## src/rtl/alu_arbiter.sv

```systemverilog
// alu_arbiter: shares one external combinational 32-bit ALU among NUM_REQ requesters.
//
// Requests are arbitrated round-robin. The winner's op and operands are registered onto
// alu_op/alu_a/alu_b. One cycle later the ALU result is captured and returned to the winner
// under a held valid/ready response. Unsupported ops (4, 12..15) return resp_data=0 and
// resp_err=1.
//
// Ports:
//   clock, reset_L           clock (rising edge) and asynchronous active-low reset
//   req_valid/req_ready      per-requester request handshake (req_ready at most one-hot)
//   req_op/req_a/req_b       packed per-requester op (4b) and operands (32b)
//   resp_valid/resp_ready    one-hot response valid to the owner, per-requester accept
//   resp_data/resp_err       captured result / unsupported-op flag
//   alu_op/alu_a/alu_b       registered ALU inputs
//   alu_res                  ALU result
//   busy                     high whenever the FSM is not idle
//
// Optional feature macro: ALU_ARB_LOCK_EN adds req_lock[NUM_REQ-1:0]. A request that is
// accepted with its lock bit set makes that requester the only eligible winner. The lock is
// released by that requester's next request accepted with the lock bit clear.
module alu_arbiter #(
    parameter int unsigned NUM_REQ = 4
) (
    input  logic                   clock,
    input  logic                   reset_L,
    input  logic [NUM_REQ-1:0]     req_valid,
    output logic [NUM_REQ-1:0]     req_ready,
    input  logic [4*NUM_REQ-1:0]   req_op,
    input  logic [32*NUM_REQ-1:0]  req_a,
    input  logic [32*NUM_REQ-1:0]  req_b,
`ifdef ALU_ARB_LOCK_EN
    input  logic [NUM_REQ-1:0]     req_lock,
`endif
    output logic [NUM_REQ-1:0]     resp_valid,
    input  logic [NUM_REQ-1:0]     resp_ready,
    output logic [31:0]            resp_data,
    output logic                   resp_err,
    output logic [3:0]             alu_op,
    output logic [31:0]            alu_a,
    output logic [31:0]            alu_b,
    input  logic [31:0]            alu_res,
    output logic                   busy
);

    localparam int unsigned IdxW = (NUM_REQ > 1) ? $clog2(NUM_REQ) : 1;

    typedef enum logic [1:0] {StIdle, StExec, StResp} state_e;

    state_e             r_state, w_state_next;
    logic [IdxW-1:0]    r_ptr, r_owner;
    logic [3:0]         r_alu_op;
    logic [31:0]        r_alu_a, r_alu_b;
    logic [NUM_REQ-1:0] r_resp_valid;
    logic [31:0]        r_resp_data;
    logic               r_resp_err;

    logic [NUM_REQ-1:0] w_cand;
    logic               w_win_found;
    logic [IdxW-1:0]    w_win_idx;
    int unsigned        w_scan;
    logic               w_resp_hs;
    logic               w_can_accept;
    logic               w_accept;
    logic               w_unsupported;

`ifdef ALU_ARB_LOCK_EN
    logic               r_locked;
    logic [IdxW-1:0]    r_lock_owner;
`endif

    // Round-robin search starting just after the last winner.
    always_comb begin
        w_cand = req_valid;
`ifdef ALU_ARB_LOCK_EN
        if (r_locked) begin
            w_cand = req_valid & (NUM_REQ'(1) << r_lock_owner);
        end
`endif
        w_win_found = 1'b0;
        w_win_idx   = '0;
        w_scan      = 0;
        for (int unsigned i = 1; i <= NUM_REQ; i++) begin
            w_scan = (32'(r_ptr) + i) % NUM_REQ;
            if (!w_win_found && w_cand[IdxW'(w_scan)]) begin
                w_win_found = 1'b1;
                w_win_idx   = IdxW'(w_scan);
            end
        end
    end

    // Only the owner's resp_ready matters; a new request can ride on the response handshake.
    assign w_resp_hs    = (r_state == StResp) && resp_ready[r_owner];
    assign w_can_accept = (r_state == StIdle) || w_resp_hs;
    assign w_accept     = w_can_accept && w_win_found;
    assign w_unsupported = (r_alu_op == 4'd4) || (r_alu_op >= 4'd12);

    always_comb begin
        w_state_next = r_state;
        unique case (r_state)
            StIdle: if (w_accept) w_state_next = StExec;
            StExec: w_state_next = StResp;
            StResp: begin
                if (w_resp_hs) begin
                    w_state_next = w_accept ? StExec : StIdle;
                end
            end
            default: w_state_next = StIdle;
        endcase
    end

    always_ff @(posedge clock or negedge reset_L) begin
        if (!reset_L) begin
            r_state      <= StIdle;
            r_ptr        <= IdxW'(NUM_REQ - 1);
            r_owner      <= '0;
            r_alu_op     <= '0;
            r_alu_a      <= '0;
            r_alu_b      <= '0;
            r_resp_valid <= '0;
            r_resp_data  <= '0;
            r_resp_err   <= 1'b0;
        end else begin
            r_state <= w_state_next;
            if (w_accept) begin
                r_owner  <= w_win_idx;
                r_ptr    <= w_win_idx;
                r_alu_op <= req_op[4*w_win_idx +: 4];
                r_alu_a  <= req_a[32*w_win_idx +: 32];
                r_alu_b  <= req_b[32*w_win_idx +: 32];
            end
            if (r_state == StExec) begin
                r_resp_valid <= NUM_REQ'(1) << r_owner;
                r_resp_data  <= w_unsupported ? 32'd0 : alu_res;
                r_resp_err   <= w_unsupported;
            end else if (w_resp_hs) begin
                r_resp_valid <= '0;
            end
        end
    end

`ifdef ALU_ARB_LOCK_EN
    // Every accept while locked comes from the lock owner, so the new lock bit decides.
    always_ff @(posedge clock or negedge reset_L) begin
        if (!reset_L) begin
            r_locked     <= 1'b0;
            r_lock_owner <= '0;
        end else if (w_accept) begin
            r_locked     <= req_lock[w_win_idx];
            r_lock_owner <= w_win_idx;
        end
    end
`endif

    // Gated by reset so every output reads 0 while reset is held.
    assign req_ready  = (w_accept && reset_L) ? (NUM_REQ'(1) << w_win_idx) : '0;
    assign resp_valid = r_resp_valid;
    assign resp_data  = r_resp_data;
    assign resp_err   = r_resp_err;
    assign alu_op     = r_alu_op;
    assign alu_a      = r_alu_a;
    assign alu_b      = r_alu_b;
    assign busy       = (r_state != StIdle);

endmodule
```

## config.mk

```make
export PLATFORM = asap7
export DESIGN_NAME = alu_arbiter
export DESIGN_NICKNAME = d
export VERILOG_FILES = /design/src/rtl/alu_arbiter.sv
export SDC_FILE = /design/constraint.sdc
export NUM_CORES = 1
export LEC_CHECK = 0
export BUFFER_PORTS_ARGS = -buffer_cell BUFx2_ASAP7_75t_R
export CORE_MARGIN = 1
export CORE_UTILIZATION = 49
export CORNER = BC
export CTS_BUF_LIST = BUFx4_ASAP7_75t_R
export CTS_CLUSTER_SIZE = 16
export DETAILED_ROUTE_END_ITERATION = 8
export MAX_ROUTING_LAYER = M5
export PLACE_DENSITY = 0.91
export SLEW_MARGIN = 20
export SYNTH_ARGS = -nofsm -noshare
export SYNTH_HDL_FRONTEND = slang
export SYNTH_SLANG_ARGS = --single-unit
export TNS_END_PERCENT = 10
```

## constraint.sdc

```tcl
# times in ps, capacitances in fF
create_clock -name clock -period 245 [get_ports clock]
set_input_delay 12.25 -clock clock [delete_from_list [all_inputs] [get_ports clock]]
set_output_delay 12.25 -clock clock [all_outputs]
set_load 5 [all_outputs]
```

## asap7_excerpts/config.mk

```make
# Some lines of asap7/config.mk
# The design's config.mk overrides what is set with ?=.
export DONT_USE_CELLS          = *x1p*_ASAP7* *xp*_ASAP7*
export DONT_USE_CELLS          += SDF* ICG*
export PLACE_DENSITY ?= 0.60
export MIN_ROUTING_LAYER       ?= M2
export MIN_CLK_ROUTING_LAYER   ?= M4
export MAX_ROUTING_LAYER       ?= M7
```

## asap7_excerpts/tech.lef

```lef
# Some lines of asap7/lef/asap7_tech_1x_201209.lef
LAYER M2
  TYPE ROUTING ;
  DIRECTION HORIZONTAL ;
  WIDTH 0.018 ;
  PITCH 0.045 0.036 ;
END M2
LAYER M3
  TYPE ROUTING ;
  DIRECTION VERTICAL ;
  PITCH 0.036 ;
  WIDTH 0.018 ;
END M3
LAYER M4
  TYPE ROUTING ;
  DIRECTION HORIZONTAL ;
  PITCH 0.048 ;
  WIDTH 0.024 ;
END M4
LAYER M5
  TYPE ROUTING ;
  DIRECTION VERTICAL ;
  PITCH 0.048 ;
  WIDTH 0.024 ;
END M5
LAYER M6
  TYPE ROUTING ;
  DIRECTION HORIZONTAL ;
  PITCH 0.064 ;
  WIDTH 0.032 ;
END M6
LAYER M7
  TYPE ROUTING ;
  DIRECTION VERTICAL ;
  PITCH 0.064 ;
  WIDTH 0.032 ;
  TYPE ROUTING ;
  DIRECTION VERTICAL ;
END M7
# Some lines of asap7/lef/asap7sc7p5t_28_R_1x_220121a.lef
SITE asap7sc7p5t
  CLASS CORE ;
  SIZE 0.054 BY 0.270 ;
END asap7sc7p5t
```

## asap7_excerpts/setRC.tcl

```tcl
# Some lines of asap7/setRC.tcl
# Resistance in kohm and capacitance in fF, per um of wire. Final timing uses extracted values instead.
set_layer_rc -layer M2 -resistance 4.62311E-02 -capacitance 1.84542E-01
set_layer_rc -layer M3 -resistance 3.63251E-02 -capacitance 1.53955E-01
set_layer_rc -layer M4 -resistance 2.03083E-02 -capacitance 1.89434E-01
set_layer_rc -layer M5 -resistance 1.93005E-02 -capacitance 1.71593E-01
set_layer_rc -layer M6 -resistance 1.18619E-02 -capacitance 1.76146E-01
set_layer_rc -layer M7 -resistance 1.25311E-02 -capacitance 1.47030E-01
set_wire_rc -signal -resistance 3.23151E-02 -capacitance 1.73323E-01
set_wire_rc -clock -resistance 5.13971E-02 -capacitance 1.44549E-01
```

## asap7_excerpts/cells.lib

```liberty
/* An excerpt, not the whole library; the values are those that the flow read. Cells: for some kinds
   of gate, the type with the most instances after synthesis (run 1). It also covers part of the
   worst setup path after synthesis (run 1). Some of that path's arcs have their delay table, with
   only the index points near the path's slews and loads. Of an arc's conditions, only those that
   set its delay on the path are kept. The other tables are samples, cut to their first index
   points. Units and nominal conditions, the same in each file, are given once. Other cells,
   attributes and tables are omitted. */
/* asap7/lib/NLDM/asap7sc7p5t_INVBUF_RVT_FF_nldm_220122.lib.gz */
library (asap7sc7p5t_INVBUF_RVT_FF_nldm_211120) {
  delay_model : table_lookup;
  capacitive_load_unit (1,ff);
  leakage_power_unit : "1pW";
  time_unit : "1ps";
  voltage_unit : "1V";
  nom_temperature : 0;
  nom_voltage : 0.77;
  operating_conditions (PVT_0P77V_0C) {
    process : 1;
    temperature : 0;
    voltage : 0.77;
  }
  lu_table_template (delay_template_7x7_x1) {
    variable_1 : input_net_transition;
    variable_2 : total_output_net_capacitance;
  }
  cell (BUFx3_ASAP7_75t_R) {
    area : 0.08748;
    pin (Y) {
      direction : output;
      function : "A";
      timing () {
        related_pin : "A";
        timing_sense : positive_unate;
        timing_type : combinational;
        cell_rise (delay_template_7x7_x1) {
          index_1 ("10, 20");
          index_2 ("5.76, 11.52");
          values ( \
            "17.6644, 22.9715", \
            "20.3944, 25.6585" \
          );
        }
      }
    }
    pin (A) {
      direction : input;
      capacitance : 0.693513;
    }
  }
  cell (INVx1_ASAP7_75t_R) {
    area : 0.04374;
    leakage_power () {
      value : 32.6162;
    }
    pin (Y) {
      direction : output;
      function : "!A";
    }
    pin (A) {
      direction : input;
      capacitance : 0.683716;
    }
  }
}
/* asap7/lib/NLDM/asap7sc7p5t_OA_RVT_FF_nldm_211120.lib.gz */
library (asap7sc7p5t_OA_RVT_FF_nldm_211120) {
  lu_table_template (delay_template_7x7_x1) {
    variable_1 : input_net_transition;
    variable_2 : total_output_net_capacitance;
  }
  cell (OA211x2_ASAP7_75t_R) {
    area : 0.11664;
    pin (Y) {
      direction : output;
      function : "(A1 * B * C) + (A2 * B * C)";
      timing () {
        related_pin : "B";
        timing_sense : positive_unate;
        timing_type : combinational;
        when : "(A1 * A2 * C)";
        cell_fall (delay_template_7x7_x1) {
          index_1 ("5, 10");
          index_2 ("1.44, 2.88");
          values ( \
            "25.5709, 28.4498", \
            "27.1545, 30.0301" \
          );
        }
      }
    }
    pin (A1) {
      direction : input;
      capacitance : 0.541166;
    }
    pin (A2) {
      direction : input;
      capacitance : 0.570419;
    }
    pin (B) {
      direction : input;
      capacitance : 0.437017;
    }
    pin (C) {
      direction : input;
      capacitance : 0.447261;
    }
  }
}
/* asap7/lib/NLDM/asap7sc7p5t_SIMPLE_RVT_FF_nldm_211120.lib.gz */
library (asap7sc7p5t_SIMPLE_RVT_FF_nldm_250407) {
  lu_table_template (delay_template_7x7) {
    variable_1 : input_net_transition;
    variable_2 : total_output_net_capacitance;
  }
  cell (AND3x1_ASAP7_75t_R) {
    area : 0.08748;
    cell_leakage_power : 64.4823;
    leakage_power () {
      value : 64.4823;
    }
    pin (Y) {
      direction : output;
      function : "(A * B * C)";
      timing () {
        related_pin : "B";
        timing_sense : positive_unate;
        timing_type : combinational;
        cell_rise (delay_template_7x7) {
          index_1 ("5, 10, 20");
          index_2 ("0.72, 1.44, 2.88");
          values ( \
            "16.7725, 19.377, 23.8259", \
            "17.7186, 20.3156, 24.7689", \
            "19.5793, 22.1907, 26.653" \
          );
        }
      }
    }
    pin (A) {
      direction : input;
      capacitance : 0.653322;
    }
    pin (B) {
      direction : input;
      capacitance : 0.612447;
    }
    pin (C) {
      direction : input;
      capacitance : 0.645417;
    }
  }
  cell (NAND2x1_ASAP7_75t_R) {
    area : 0.08748;
    pin (Y) {
      direction : output;
      function : "(!A) + (!B)";
      timing () {
        related_pin : "A";
        timing_sense : negative_unate;
        timing_type : combinational;
        cell_fall (delay_template_7x7) {
          index_1 ("10, 20, 40");
          index_2 ("0.72, 1.44");
          values ( \
            "6.52672, 8.19198", \
            "7.63134, 9.55224", \
            "8.94421, 11.3913" \
          );
        }
      }
    }
    pin (A) {
      direction : input;
      capacitance : 1.07898;
    }
    pin (B) {
      direction : input;
      capacitance : 1.08055;
    }
  }
}
/* asap7/lib/NLDM/asap7sc7p5t_SEQ_RVT_FF_nldm_220123.lib */
library (asap7sc7p5t_SEQ_RVT_FF_nldm_220123) {
  power_lut_template (passive_power_template_7x1) {
    variable_1 : input_transition_time;
  }
  cell (DFFASRHQNx1_ASAP7_75t_R) {
    area : 0.37908;
    leakage_power () {
      value : 190.671;
    }
    pin (QN) {
      direction : output;
      function : "IQN";
    }
    pin (CLK) {
      direction : input;
      capacitance : 0.503152;
      internal_power () {
        when : "(!D * !RESETN * !SETN * !QN)";
        rise_power (passive_power_template_7x1) {
          index_1 ("5, 10, 20");
          values ( \
            "0.3345, 0.32966, 0.324972" \
          );
        }
      }
    }
    pin (D) {
      direction : input;
      capacitance : 0.623429;
    }
    pin (RESETN) {
      direction : input;
      capacitance : 0.802909;
    }
    pin (SETN) {
      direction : input;
      capacitance : 1.16446;
    }
    ff (IQN,IQNN) {
      clear : "!SETN";
      clocked_on : "CLK";
      next_state : "!D";
      preset : "!RESETN";
    }
  }
}
```

# After elaboration in Yosys (flattened, before gate mapping)
# Cells that the tools add are included.
# word_totals
regBits	111
input_bits	314
elab_cells	70
# classes
n_addsub	4
n_lt_le_gt_ge	6
eq_ne	5
shift	5
n_mux	26
reduce_logical	15
# op_table
op	count
$shiftx A128 B8 Y32	2
$mux W32	1
$shiftx A16 B5 Y4	1
$lt A2 B3 Y1 const B	5
$mux W2	6
$mux W4	3
$bmux W1 S2	5
$mux W1	10
$shl A1 B2 Y4 const A	2
$logic_and A1 B1 Y1	6
$pmux W2 S3	1
$add A2 B1 Y2 const B	2
$add A2 B2 Y2 const B	2
$eq A4 B3 Y1 const B	1
$ge A4 B4 Y1 const B	1
$ne A2 B2 Y1 const B	2
$reduce_bool A2 Y1	2
$logic_not A1 Y1	3
$eq A2 B1 Y1 const B	1
$eq A2 B2 Y1 const B	1
$logic_not A2 Y1	1
$logic_or A1 B1 Y1	2
$reduce_and A2 Y1	1

# Depth between registers and ports, before layout
# Gate-level depths: netlist (run 1).
# depth
depth_word	17
depth_mapped	9
ltp_nobuf	5

# Least setup slack after synthesis (run 1)
# No wires, ideal clock.
# synth_path
path_type	flip-flop to flip-flop
from	reg r_ptr[0]
to	reg r_alu_a[15], in the netlist alu_a[15]
setup_ps	14.7
t_arrival_ps	187.8
t_required_ps	230.3
path_slack_ps	42.5
path_stages_with_launch	9
path_buffers	3
synth_period_minus_slack_ps	202.5
path_cell_list	DFFASRHQNx1 > BUFx6f > NAND2x1 > OA211x2 > OAI21x1 > BUFx6f > BUFx3 > AND3x1 > OA31x2
# synth_between
elab_chain_cells	14
# synth_lines
item	line_no	source
start: declaration	50	logic [IdxW-1:0] r_ptr, r_owner;
start signal: assignment	114	r_ptr <= IdxW'(NUM_REQ - 1);
start signal: assignment	126	r_ptr <= w_win_idx;
$add A2 B1 Y2	83	w_scan = (32'(r_ptr) + i) % NUM_REQ;
$bmux W1 S2	84	if (!w_win_found && w_cand[IdxW'(w_scan)]) begin
$mux W1 (not written as such)	84	
$mux W1	84	
$logic_not A1 Y1	84	
$logic_and A1 B1 Y1	84	
$mux W1	84	
$logic_not A1 Y1	84	
$logic_and A1 B1 Y1	84	
$mux W1	84	
$logic_not A1 Y1	84	
$logic_and A1 B1 Y1	84	
$mux W2 / $mux W1 (equally long branches)	84	
$shiftx A128 B8 Y32 / $logic_and A1 B1 Y1 (equally long branches)	128, 94	
end signal: assignment	128	r_alu_a <= req_a[32*w_win_idx +: 32];
end: declaration	52	logic [31:0] r_alu_a, r_alu_b;
# Parallel ways exist; a longest one is shown, timed or not. The select of a mux whose other input is x is not followed.
# A chain may end at the register's enable or synchronous reset.

# Worst setup path in the final report (run 1)
# layout_path
from	reg r_ptr[0]
to	reg r_alu_a[25], in the netlist alu_a[25]
# Same word-level chain as after synthesis.

# Cells and area after synthesis (run 1), for the excerpt's cell types
# synth_cells_by_type
lib_cell	count	total_area_um2
AND3x1	142	12.422
INVx1	115	5.030
DFFASRHQNx1	111	42.078
NAND2x1	74	6.474
BUFx3	9	0.787
OA211x2	2	0.233
types not in the excerpt (24)	275	39.497
total	728	106.521

# Slew, load and delay along the worst setup path after synthesis (run 1)
# No wires, ideal clock.
# synth_path_start
path_type	flip-flop to flip-flop
launch_clock_arrival_ps	0.0
# synth_path_arcs
lib_cell	arc	edge_in_out	input_transition_ps	output_load_fF	arc_delay_ps	out_arrival_ps
DFFASRHQNx1	CLK to QN	rise to rise	0.0	1.33	38.4	38.4
BUFx6f	A to Y	rise to rise	17.7	8.39	17.7	56.2
NAND2x1	A to Y	rise to fall	12.0	1.06	7.6	63.7
OA211x2	B to Y	fall to fall	9.0	1.73	27.4	91.2
OAI21x1	A2 to Y	fall to rise	12.0	4.22	18.3	109.5
BUFx6f	A to Y	rise to rise	33.5	6.21	19.6	129.1
BUFx3	A to Y	rise to rise	10.4	6.12	18.1	147.2
AND3x1	B to Y	rise to rise	15.4	0.96	19.6	166.8
OA31x2	A1 to Y	rise to rise	10.7	0.62	21.0	187.8
# synth_capture
t_arrival_ps	187.8
t_required_ps	230.3
path_slack_ps	42.5

==> results of run 1 <==
## area by class of cell
type | instances | area, µm² | share of cell area [%]
sequential | 111 | 42.08 | 23.09
inverter | 116 | 5.161 | 2.832
clock buffer | 10 | 1.021 | 0.5600
timing repair buffer | 949 | 71.54 | 39.26
tie | 111 | 4.855 | 2.664
clock inverter | 6 | 1.079 | 0.5920
tap | 108 | 3.149 | 1.728
multi-input combinational | 433 | 53.36 | 29.28
## per-layer routing
metal	share of wire (%)	GRT usage [%]	vias to the layer above
M1	-	-	4498
M2	22	33.59	6685
M3	50	38.19	2209
M4	18	6.453	557
M5	10	9.738	0
M6	0	-	0
M7	0	-	-
## cell usage in the layout, fill, tap and decap left out, types with 2 or more instances in the layout
cell type     Yosys  layout
BUFx4             0      11
TIEHIx1           1     111
CKINVDCx6p67      0       2
AO22x1           32      32
BUFx6f            7      15
AO21x1            4       4
AOI21x1           6       6
AND2x2            7       6
AO221x1          69      68
BUFx2            43     892
OA21x2            7       7
DFFASRHQNx1     111     111
AO32x1            4       4
OAI21x1           4       4
OA31x2           69      69
AND3x1          142     142
NAND2x1          74      74
NOR2x1            4       4
INVx5             0       3
OR2x2             2       2
INVx1           115     114
BUFx3             9      38
OA211x2           2       2
## worst max-delay path, cell delays in order (launching register included)
cell,delay (ps)
DFFASRHQNx1,55
BUFx3,19
NAND2x1,8
OA211x2,30
OAI21x1,13
BUFx3,36
AND3x1,28
OA31x2,24
BUFx2,14
## kinds of logic (layout without fill, tap and decap cells)
kind of cell	count (synthesis)	in the layout
flip-flops	111	111
other	1	111
AND/OR/NAND/NOR	233	233
buffers and inverters	183	1081
AO/OA/AOI/OAI	200	200
## report_power, final
group	switching (mW)	total (mW)	internal, mW
Clock	0.270	0.393	0.122
Combinational	2.39	4.50	2.11
Sequential	0.264	1.46	1.20
## registers in the layout, summed over array words and instances (netlist names), 2 cells and up
signal      flops
r_owner         2
alu_op          4
r_ptr           2
r_state         2
resp_data      32
resp_valid      4
alu_a          32
alu_b          32
## final timing paths
check                           cells after the start  slack, ps            startpoint                        to
worst max-delay path                                8         -4  r_ptr[0]$_DFFE_PN1P_     alu_a[25]$_DFFE_PN0P_
worst min-delay path                                4        0.1             req_a[11]     alu_a[11]$_DFFE_PN0P_
worst max register to register                      8         -4  r_ptr[0]$_DFFE_PN1P_     alu_a[25]$_DFFE_PN0P_
worst min register to register                      1         40  resp_err$_DFFE_PN0P_      resp_err$_DFFE_PN0P_
max in group asynchronous                           5        148               reset_L      r_ptr[0]$_DFFE_PN1P_
min in group asynchronous                           5          7               reset_L  resp_data[7]$_DFFE_PN0P_
## per-stage QoR
step	hold WS [ps]	area, µm²	setup WS [ps]
after floorplan	-13.54	111.3	42.52
after global placement	14.92	143.2	24.11
after detailed placement	14.98	143.2	21.61
after CTS	-17.97	166.0	-0.3348
after global routing	-1.119	182.3	-5.430
final	0.1143	182.3	-4.006
## timing repair
item	in CTS	in global routing
setup buffers	8	13
hold buffers	272	199
setup endpoints to repair	4	24
pin swaps	2	3
gates cloned	0	3
gates resized for setup	6	11
hold endpoints to repair	133	68
==> summary.txt, run 1 <==
Global route
  – Vias in the first global route: 11300
  – Largest net degree at the start of global routing: 61
  – First-pass GRT wire length: 6299 µm
  – Total track usage: 23.38%
  – Grt ovf: 0

Detailed routing
  – Wire length per cell: 2.931 µm
  – M3 wire length: 2676 µm
  – Routed WL: 5404 µm
  – Detail Route M4 WL: 949 µm
  – 1st-iter DRT viols: 422
  – Antenna-violating nets left: 0
  – Vias/cell: 7.565
  – M2 wire length: 1212 µm
  – Pre-antenna DRT Iters: 4
  – Residual DRC: 0
  – DR vias: 13950

Timing
  – Worst-Margin Slew: 178.3 ps
  – Peak Freq: 4016 MHz
  – Final Setup Violations: 4
  – Fin crit share: 101.6%
  – Setup total negative slack: -5.071 ps
  – Worst setup margin: -4.006 ps
  – Slew headroom: 44.29%
  – RSZ-0062 raised after global routing: yes
  – Final min period: 249.0 ps
  – Count of pins over their slew limit: 0
  – Final Hold Viols: 0
  – Setup Skew: 4.040 ps

Synthesis
  – Simple-gate share of the synthesized area: approximately a fifth
  – Most common cell in the netlist: AND3x1
  – Largest family of logic cells by synthesized area: compound AO/OA/AOI/OAI gates
  – Post-synth cell types: 30
  – Yosys top cell area share: 39.50%
  – Commonest cells in the netlist: AND3x1, INVx1, DFFASRHQNx1
  – Sequential-to-total area share from yosys stat: 39.50%
  – XOR/XNOR share of the synthesized area: 0%
  – Biggest area consumer among synthesized cells: DFFASRHQNx1
  – Yosys warns: 1
  – Mean Syn Cell Area: 0.1463 µm²
  – Synthesized-area fraction occupied by adder cells: 0%
  – Post-Syn Area: approximately 110 µm²
  – Yosys reg bits: 111
  – Area contributors post-synth: DFFASRHQNx1, OA31x2, AND3x1
  – Synth Instances: 728
  – Ys async rst share: 100.0%
  – Most used DFF post-synth: DFFASRHQNx1
  – Compound-Gate Fraction of Synth Area: 30.80%

Clock tree
  – # H-tree levels: 3
  – Longest Clk Path Bufs: 2
  – Root Driver: BUFx4
  – CTS sink count: 111
  – CTS tree: done
  – Reg clk slew, reported paths: 31 ps
  – Worst skew pair latency: 52 ps
  – CTS Buf Count: 9

Power
  – Leak: between 80 and 90 nW
  – VDD IR-drop max: 0.01435 V
  – PD cells: 34850 nW/µm²
  – Design Power: 6.352 mW

Job
  – Max-capacitance violation count: 0

Placement
  – IO Port Bufs: 423
  – Final GP Congestion: 0.6769
  – Cells after DPL: 1333
  – Final HPWL DP: about 2700 µm

Status
  – Status: complete, but fails checks
  – Failing checks: negative setup slack

Final layout
  – Fill cells: about 660
  – Nets@finish: 2045
  – Share of cells above drive strength 1: 60.83%
  – Area grow syn2layout: 71.09%
  – Non-Filler Instances: 1844
  – N_diodes: 0
  – Fin util: 85.10%

Die
  – Placeable Area: roughly 210 µm²
  – DIE WIDTH: 16.74 µm
  – Die height: 16.74 µm
  – Starting Density: 49.74%
  – Ports: around 420
  – Die area: 280.4 µm²
  – Num rows: between 50 and 60

Hold path
  – Hold WC Path Type: in2reg

Critical path
  – Critical Path End Type: flop
  – Critical Path AT: 288 ps
  – Crit path max fanout: 29
  – CP Class: reg2reg
  – Critical Path Start Type: flop
  – Critical Path RT: around 280 ps
Note: power is estimated with default switching activity, not from simulation.
==> run 2: changes to the inputs <==
--- a/config.mk
+++ b/config.mk
@@ -6,12 +6,14 @@
 export NUM_CORES = 1
 export LEC_CHECK = 0
 export BUFFER_PORTS_ARGS = -buffer_cell BUFx2_ASAP7_75t_R
+export CAP_MARGIN = 20
 export CORE_MARGIN = 1
 export CORE_UTILIZATION = 49
 export CORNER = BC
 export CTS_BUF_LIST = BUFx4_ASAP7_75t_R
 export CTS_CLUSTER_SIZE = 16
 export DETAILED_ROUTE_END_ITERATION = 8
+export GPL_TIMING_DRIVEN = 0
 export MAX_ROUTING_LAYER = M5
 export PLACE_DENSITY = 0.91
 export SLEW_MARGIN = 20
==> run 2 against run 1 <==
Compared with the run above: the flow still finishes with violations (negative setup slack); first-iteration DRC count up 7.1%; sequential power about the same; clock skew down 0.057 ps; via count up 2.7%; hold slack better by 1.5 ps; total power up 1.9%; register-to-register slack better by 3 ps; global-route usage up 1.3 points; die area unchanged.
==> summary.txt, run 2 (same netlist as run 1, synthesis figures left out) <==
Status
  – Status: complete, but fails checks (unchanged)
  – Failing checks: negative setup slack (unchanged)

Timing
  – Peak Freq: 4068 MHz (was 4016 MHz)
  – Worst-Margin Slew: 102.8 ps (was 178.3 ps)
  – Fin crit share: 100.3% (was 101.6%)
  – RSZ-0062 raised after global routing: yes (unchanged)
  – Setup Skew: 3.983 ps (was 4.040 ps)
  – Final Setup Violations: 1 (was 4)
  – Count of pins over their slew limit: 0 (unchanged)
  – Final Hold Viols: 0 (unchanged)
  – Final min period: 245.8 ps (was 249.0 ps)
  – Slew headroom: 67.86% (was 44.29%)
  – Hold Slack: 1.640 ps (was 0.1143 ps)
  – Worst setup margin: -0.8212 ps (was -4.006 ps)

Detailed routing
  – Routed WL: 5621 µm (was 5404 µm)
  – Antenna-violating nets left: 0 (unchanged)
  – Pre-antenna DRT Iters: 4 (unchanged)
  – Vias/cell: 7.627 (was 7.565)
  – Wire length per cell: 2.991 µm (was 2.931 µm)
  – 1st-iter DRT viols: 452 (was 422)
  – Detail Route M4 WL: 965 µm (was 949 µm)
  – M2 wire length: 1320 µm (was 1212 µm)
  – M3 wire length: 2694 µm (was 2676 µm)
  – DR vias: 14330 (was 13950)
  – Residual DRC: 0 (unchanged)

Final layout
  – Nets@finish: 2081 (was 2045)
  – Most frequent cells in the layout: BUFx2, AND3x1, INVx1 (unchanged)
  – Share of cells above drive strength 1: 61.55% (was 60.83%)
  – Non-Filler Instances: 1879 (was 1844)
  – Area grow syn2layout: 73.24% (was 71.09%)
  – Leading cell type in the layout, fill and taps excluded: BUFx2 (unchanged)
  – Final instance area: 184.5 µm² (was 182.3 µm²)
  – N_diodes: 0 (unchanged)

Critical path
  – Critical Path End Type: flop (unchanged)
  – Critical Path AT: 286 ps (was 288 ps)
  – Critical path's slowest cell: DFFASRHQNx1 (unchanged)
  – Critical Path Start Type: flop (unchanged)
  – Crit path largest cell delay: 45 ps (was 55 ps)
  – Setup crit end: alu_a[11]$_DFFE_PN0P_ (was alu_a[25]$_DFFE_PN0P_)
  – Critical-path cell list: BUFx6f, AND2x2, AOI21x1, AO221x1, BUFx6f, BUFx6f, BUFx12f, BUFx6f, AO221x1, OA31x2 (was BUFx3, NAND2x1, OA211x2, OAI21x1, BUFx3, AND3x1, OA31x2, BUFx2)
  – Cell mode on critical path: BUFx6f (was BUFx3)
  – Worst R2R Path Depth: 10 (was 8)
  – Critical Path RT: 285 ps (was 284 ps)
  – Reg2reg end: alu_a[11]$_DFFE_PN0P_ (was alu_a[25]$_DFFE_PN0P_)
  – R2R Path Start: r_owner[0]$_DFFE_PN0P_ (was r_ptr[0]$_DFFE_PN1P_)
  – CP Class: reg2reg (unchanged)
  – Critical path startpoint: r_owner[0]$_DFFE_PN0P_ (was r_ptr[0]$_DFFE_PN1P_)
  – R2R Setup Slk: -0.8 ps (was -4 ps)
  – Crit path max fanout: 12 (was 29)

Global route
  – Vias in the first global route: 11500 (was 11300)
  – Total track usage: 24.68% (was 23.38%)
  – Largest net degree at the start of global routing: 49 (was 61)
  – Grt ovf: 0 (unchanged)
  – First-pass GRT wire length: 6555 µm (was 6299 µm)

Die
  – Placeable Area: 214.2 µm² (unchanged)
  – DIE WIDTH: 16.74 µm (unchanged)
  – Die height: 16.74 µm (unchanged)
  – Die area: 280.4 µm² (unchanged)
  – Num rows: 54 (unchanged)
  – Starting Density: 49.74% (unchanged)
  – Ports: 424 (unchanged)

Placement
  – Cells after DPL: 1369 (was 1333)
  – Setup WS pre-CTS: 17.52 ps (was 21.61 ps)
  – Final HPWL DP: 3028 µm (was 2724 µm)
  – IO Port Bufs: 421 (was 423)
  – DP Area: 145.8 µm² (was 143.2 µm²)
  – Final GP Congestion: 0.7509 (was 0.6769)

Power
  – VDD IR-drop max: 0.01063 V (was 0.01435 V)
  – Internal power: 3.454 mW (was 3.425 mW)
  – Clock share of power: 5.6% (was 6.2%)
  – Net Sw Power: 3.018 mW (was 2.926 mW)
  – Leak: 90.04 nW (was 88.54 nW)
  – Reg power frac: 22.5% (was 23.0%)
  – Switching share of power: 46.63% (was 46.07%)
  – Logic pwr share: 71.9% (was 70.8%)
  – PD cells: 35070 nW/µm² (was 34850 nW/µm²)

Clock tree
  – Worst skew pair latency: 51 ps (was 52 ps)
  – CTS sink count: 111 (unchanged)
  – CTS tree: done (unchanged)
  – Reg clk slew, reported paths: 24 ps (was 31 ps)
  – # H-tree levels: 3 (unchanged)
  – Longest Clk Path Bufs: 2 (unchanged)
  – CTS Buf Count: 9 (unchanged)
  – Root Driver: BUFx4 (unchanged)

Hold path
  – Hold WC Path Type: in2reg (unchanged)

Job
  – Max-capacitance violation count: 0 (unchanged)
==> run 2: worst min-delay path by stage <==
stage          startpoint                  endpoint  cells after the start
2_1_floorplan     reset_L      r_ptr[0]$_DFFE_PN1P_                      0
6_report        req_b[96]      alu_b[0]$_DFFE_PN0P_                      4
3_3_place_gp   alu_res[4]  resp_data[4]$_DFFE_PN0P_                      2
5_1_grt        req_b[103]      alu_b[7]$_DFFE_PN0P_                      4
4_1_cts         req_a[34]      alu_a[2]$_DFFE_PN0P_                      3
3_5_place_dp      reset_L  resp_data[5]$_DFFE_PN0P_                      1
==> run 2: final cells by class <==
| type | count | area, µm² |
|---|---|---|
| sequential | 111 | 42.08 |
| multi-input combinational | 433 | 53.29 |
| fill | 698 | 29.61 |
| tap | 108 | 3.149 |
| timing repair buffer | 921 | 67.97 |
| buffer | 64 | 6.386 |
| clock inverter | 6 | 0.7582 |
| clock buffer | 9 | 0.9185 |
| inverter | 116 | 5.132 |
| tie | 111 | 4.855 |
==> run 2: through the flow <==
| stage | power (mW) | utilization (%) | TNS, ps |
|---|---|---|---|
| finish | 6.472 | 86.17 | -0.8212 |
| global route | 6.528 | 86.17 | -21.73 |
| CTS | 5.940 | 78.55 | -3.719 |
| detailed placement | 5.230 | 68.10 | 0 |
| global placement | 5.181 | 67.79 | -23.76 |
| floorplan | 4.357 | - | 0 |
==> run 2: power by group through the flow <==
stage	combinational (mW)	sequential, mW	clock, mW
2_1_floorplan	2.95	1.41	0
3_3_place_gp	3.75	1.43	0
3_5_place_dp	3.79	1.44	0
4_1_cts	4.17	1.41	0.355
5_1_grt	4.70	1.46	0.373
6_report	4.65	1.46	0.363
==> run 2: critical path, delay by kind of cell, from the launching register on <==
family / cells / cell delay (ps)
AND/OR/NAND/NOR: 1 / 17
buffers and inverters: 5 / 81
flip-flops: 1 / 45
AO/OA/AOI/OAI: 4 / 82
==> run 2: metal layers <==
layer  GRT usage, %  part of all wire (%)
M7                -                     0
M6                -                     0
M5            11.41                    11
M2            37.25                    23
M4            6.522                    17
M3            38.22                    48
==> run 2: repair_timing <==
item | 4_1_cts | 5_1_grt
pin swaps | 1 | 2
hold buffers | 279 | 206
setup buffers | 5 | 6
resized for setup | 8 | 17
endpoints found under the setup margin | 4 | 46
gates cloned | 0 | 2
hold endpoints to repair | 137 | 68
==> run 3: changes to the inputs <==
--- a/config.mk
+++ b/config.mk
@@ -20,4 +20,3 @@
 export SYNTH_ARGS = -nofsm -noshare
 export SYNTH_HDL_FRONTEND = slang
 export SYNTH_SLANG_ARGS = --single-unit
-export TNS_END_PERCENT = 10
==> constraint.sdc (replaced) <==
# times in ps, capacitances in fF
create_clock -name clock -period 282 [get_ports clock]
set_input_delay 14.1 -clock clock [delete_from_list [all_inputs] [get_ports clock]]
set_output_delay 14.1 -clock clock [all_outputs]
set_load 5 [all_outputs]
==> run 3 against run 2 <==
Compared with the run above: the flow now finishes without violations; critical path depth shrank 3; sequential power shrank 14%; worst setup slack gained 14 ps; flip-flop and latch count is the same; total power shrank 13%; cell area shrank 5.3%; register-to-register slack gained 31 ps; core utilization shrank 4.6 points; non-clock buffer count shrank 122; count of clock-buffer cells in the layout is the same; via count shrank 6.4%.
==> summary.txt, run 3 (same netlist as run 1, synthesis figures left out) <==
Global route
  – Largest net degree at the start of global routing: 49 (unchanged)
  – Vias in the first global route: 11570 (was 11500)
  – Grt ovf: 0 (unchanged)
  – First-pass GRT wire length: 6517 µm (was 6555 µm)
  – Total track usage: 24.57% (was 24.68%)

Timing
  – Setup Skew: 4.564 ps (was 3.983 ps)
  – Final min period: 268.6 ps
  – Peak Freq: 3723 MHz
  – Worst-Margin Slew: 107.0 ps (was 102.8 ps)
  – Fin crit share: 95.25%
  – Final Setup Violations: 0 (was 1)
  – RSZ-0062 raised after global routing: no (was yes)
  – Slew headroom: 66.58% (was 67.86%)
  – Final Hold Viols: 0 (unchanged)
  – Setup total negative slack: 0 ps (was -0.8212 ps)
  – Worst setup margin: 13.39 ps (was -0.8212 ps)
  – Count of pins over their slew limit: 0 (unchanged)
  – Hold Slack: 2.396 ps (was 1.640 ps)

Critical path
  – R2R Path Start: r_owner[0]$_DFFE_PN0P_ (unchanged)
  – Crit path largest cell delay: 42 ps (was 45 ps)
  – R2R Setup Slk: 30 ps (was -0.8 ps)
  – Worst R2R Path Depth: 10 (unchanged)
  – Critical path's slowest cell: DFFASRHQNx1 (unchanged)
  – Crit path max fanout: 10 (was 12)
  – Critical Path AT: 255 ps (was 286 ps)
  – Reg2reg end: alu_a[24]$_DFFE_PN0P_ (was alu_a[11]$_DFFE_PN0P_)
  – Cell mode on critical path: BUFx2 (was BUFx6f)
  – CP Class: reg2out (was reg2reg)
  – Critical Path Start Type: flop (unchanged)
  – Critical Path RT: 268 ps (was 285 ps)
  – Critical Path End Type: output pin (was flop)
  – Critical-path cell list: BUFx3, AO21x1, OA21x2, OAI22x1, BUFx2, AND3x1, BUFx2 (was BUFx6f, AND2x2, AOI21x1, AO221x1, BUFx6f, BUFx6f, BUFx12f, BUFx6f, AO221x1, OA31x2)

Detailed routing
  – Vias/cell: 7.634 (was 7.627)
  – Routed WL: 5112 µm (was 5621 µm)
  – DR vias: 13410 (was 14330)
  – M2 wire length: 1179 µm (was 1320 µm)
  – Pre-antenna DRT Iters: 5 (was 4)
  – Residual DRC: 0 (unchanged)
  – Antenna-violating nets left: 0 (unchanged)
  – Detail Route M4 WL: 914 µm (was 965 µm)
  – 1st-iter DRT viols: 404 (was 452)
  – M3 wire length: 2472 µm (was 2694 µm)
  – Wire length per cell: 2.910 µm (was 2.991 µm)

Clock tree
  – Reg clk slew, reported paths: 24 ps (about the same)
  – CTS Buf Count: 9 (unchanged)
  – Root Driver: BUFx4 (unchanged)
  – Longest Clk Path Bufs: 2 (unchanged)
  – # H-tree levels: 3 (unchanged)
  – Worst skew pair latency: 51 ps (about the same)
  – CTS tree: done (unchanged)
  – CTS sink count: 111 (unchanged)
  – Gates resized, CTS repair: 0 (was 8)

Die
  – Starting Density: 49.74% (unchanged)
  – DIE WIDTH: 16.74 µm (unchanged)
  – Placeable Area: 214.2 µm² (unchanged)
  – Die area: 280.4 µm² (unchanged)
  – Ports: 424 (unchanged)
  – Num rows: 54 (unchanged)
  – Die height: 16.74 µm (unchanged)

Hold path
  – Hold path startpoint: req_a[20] (was req_b[96])
  – Hold WC Path Type: in2reg (unchanged)
  – Hold path depth: 4 (unchanged)
  – Hold endpoint: alu_a[20]$_DFFE_PN0P_ (was alu_b[0]$_DFFE_PN0P_)

Final layout
  – Multi-input logic area: 53.29 µm² (unchanged)
  – Final instance area: 174.7 µm² (was 184.5 µm²)
  – Area grow syn2layout: 64.02% (was 73.24%)
  – Share of cells above drive strength 1: 58.64% (was 61.55%)
  – FF+latch area: 42.08 µm² (unchanged)
  – Non-Filler Instances: 1757 (was 1879)
  – Most frequent cells in the layout: BUFx2, AND3x1, INVx1 (unchanged)
  – Fin util: 81.58% (was 86.17%)
  – Fill cells: 806 (was 698)
  – Leading cell type in the layout, fill and taps excluded: BUFx2 (unchanged)
  – Nets@finish: 1959 (was 2081)
  – N_diodes: 0 (unchanged)

Placement
  – Cells after DPL: 1369 (unchanged)
  – Final HPWL DP: 3028 µm (unchanged)
  – IO Port Bufs: 421 (unchanged)
  – Setup WS pre-CTS: 52.67 ps (was 17.52 ps)
  – Final GP Congestion: 0.7509 (unchanged)
  – DP Area: 145.8 µm² (unchanged)

Power
  – Design Power: 5.615 mW (was 6.472 mW)
  – PD cells: 32140 nW/µm² (was 35070 nW/µm²)
  – Leak: 83.45 nW (was 90.04 nW)
  – VDD IR-drop max: 0.009395 V (was 0.01063 V)

Status
  – Status: finished clean (was complete, but fails checks)

Job
  – Max-capacitance violation count: 0 (unchanged)
==> run 3: cell types whose count changed in the layout (fill, tap and decap cells not counted) <==
cell / change
INVx4: -1
BUFx2: -103
BUFx6f: -6
BUFx3: -13
BUFx4f: +4
BUFx12f: -2
BUFx4: -2
INVx1: +1
==> run 3: how the worst max path moves through the flow <==
stage	cells past startpoint	to	startpoint
6_report	7	req_ready[0]	r_ptr[1]$_DFFE_PN1P_
5_1_grt	7	req_ready[0]	r_ptr[1]$_DFFE_PN1P_
4_1_cts	7	req_ready[0]	r_ptr[1]$_DFFE_PN1P_
3_5_place_dp	8	req_ready[0]	r_state[1]$_DFFE_PN0P_
3_3_place_gp	3	req_ready[0]	reset_L
2_1_floorplan	7	req_ready[0]	r_state[1]$_DFFE_PN0P_
==> run 3: layout make-up <==
type	instances	share of cell area, %
Buffer	66	3.405
Multi-Input combinational cell	433	30.50
Tie cell	111	2.779
Clock inverter	6	0.4339
Tap cell	108	1.803
Timing Repair Buffer	797	33.56
Clock buffer	9	0.5257
Inverter	116	2.912
Sequential cell	111	24.08
==> run 3: worst max-delay path: cells and delay by family (launching register included) <==
family          cells  cell delay [ps]
buf+inv             3               76
compound gates      3               61
flops               1               42
simple gates        1               20
==> run 3: metal layers <==
metal	vias up	share of wire [%]	global-route usage (%)
M2	6481	23	36.54
M7	-	0	-
M6	0	0	-
M5	0	11	11.19
M1	4325	-	-
M3	2077	48	38.76
M4	530	18	6.327
==> run 3: where the power goes <==
group,internal [mW],switching (mW),leakage (nW)
sequential,1.04,0.215,13.0
combinational,1.91,2.14,69.3
clock,0.0930,0.226,1.11
==> run 3: repair_timing <==
action,CTS,global route
hold endpoints to repair,131,69
hold buffers,280,93
setup endpoints to repair,4,0
setup buffers,1,0
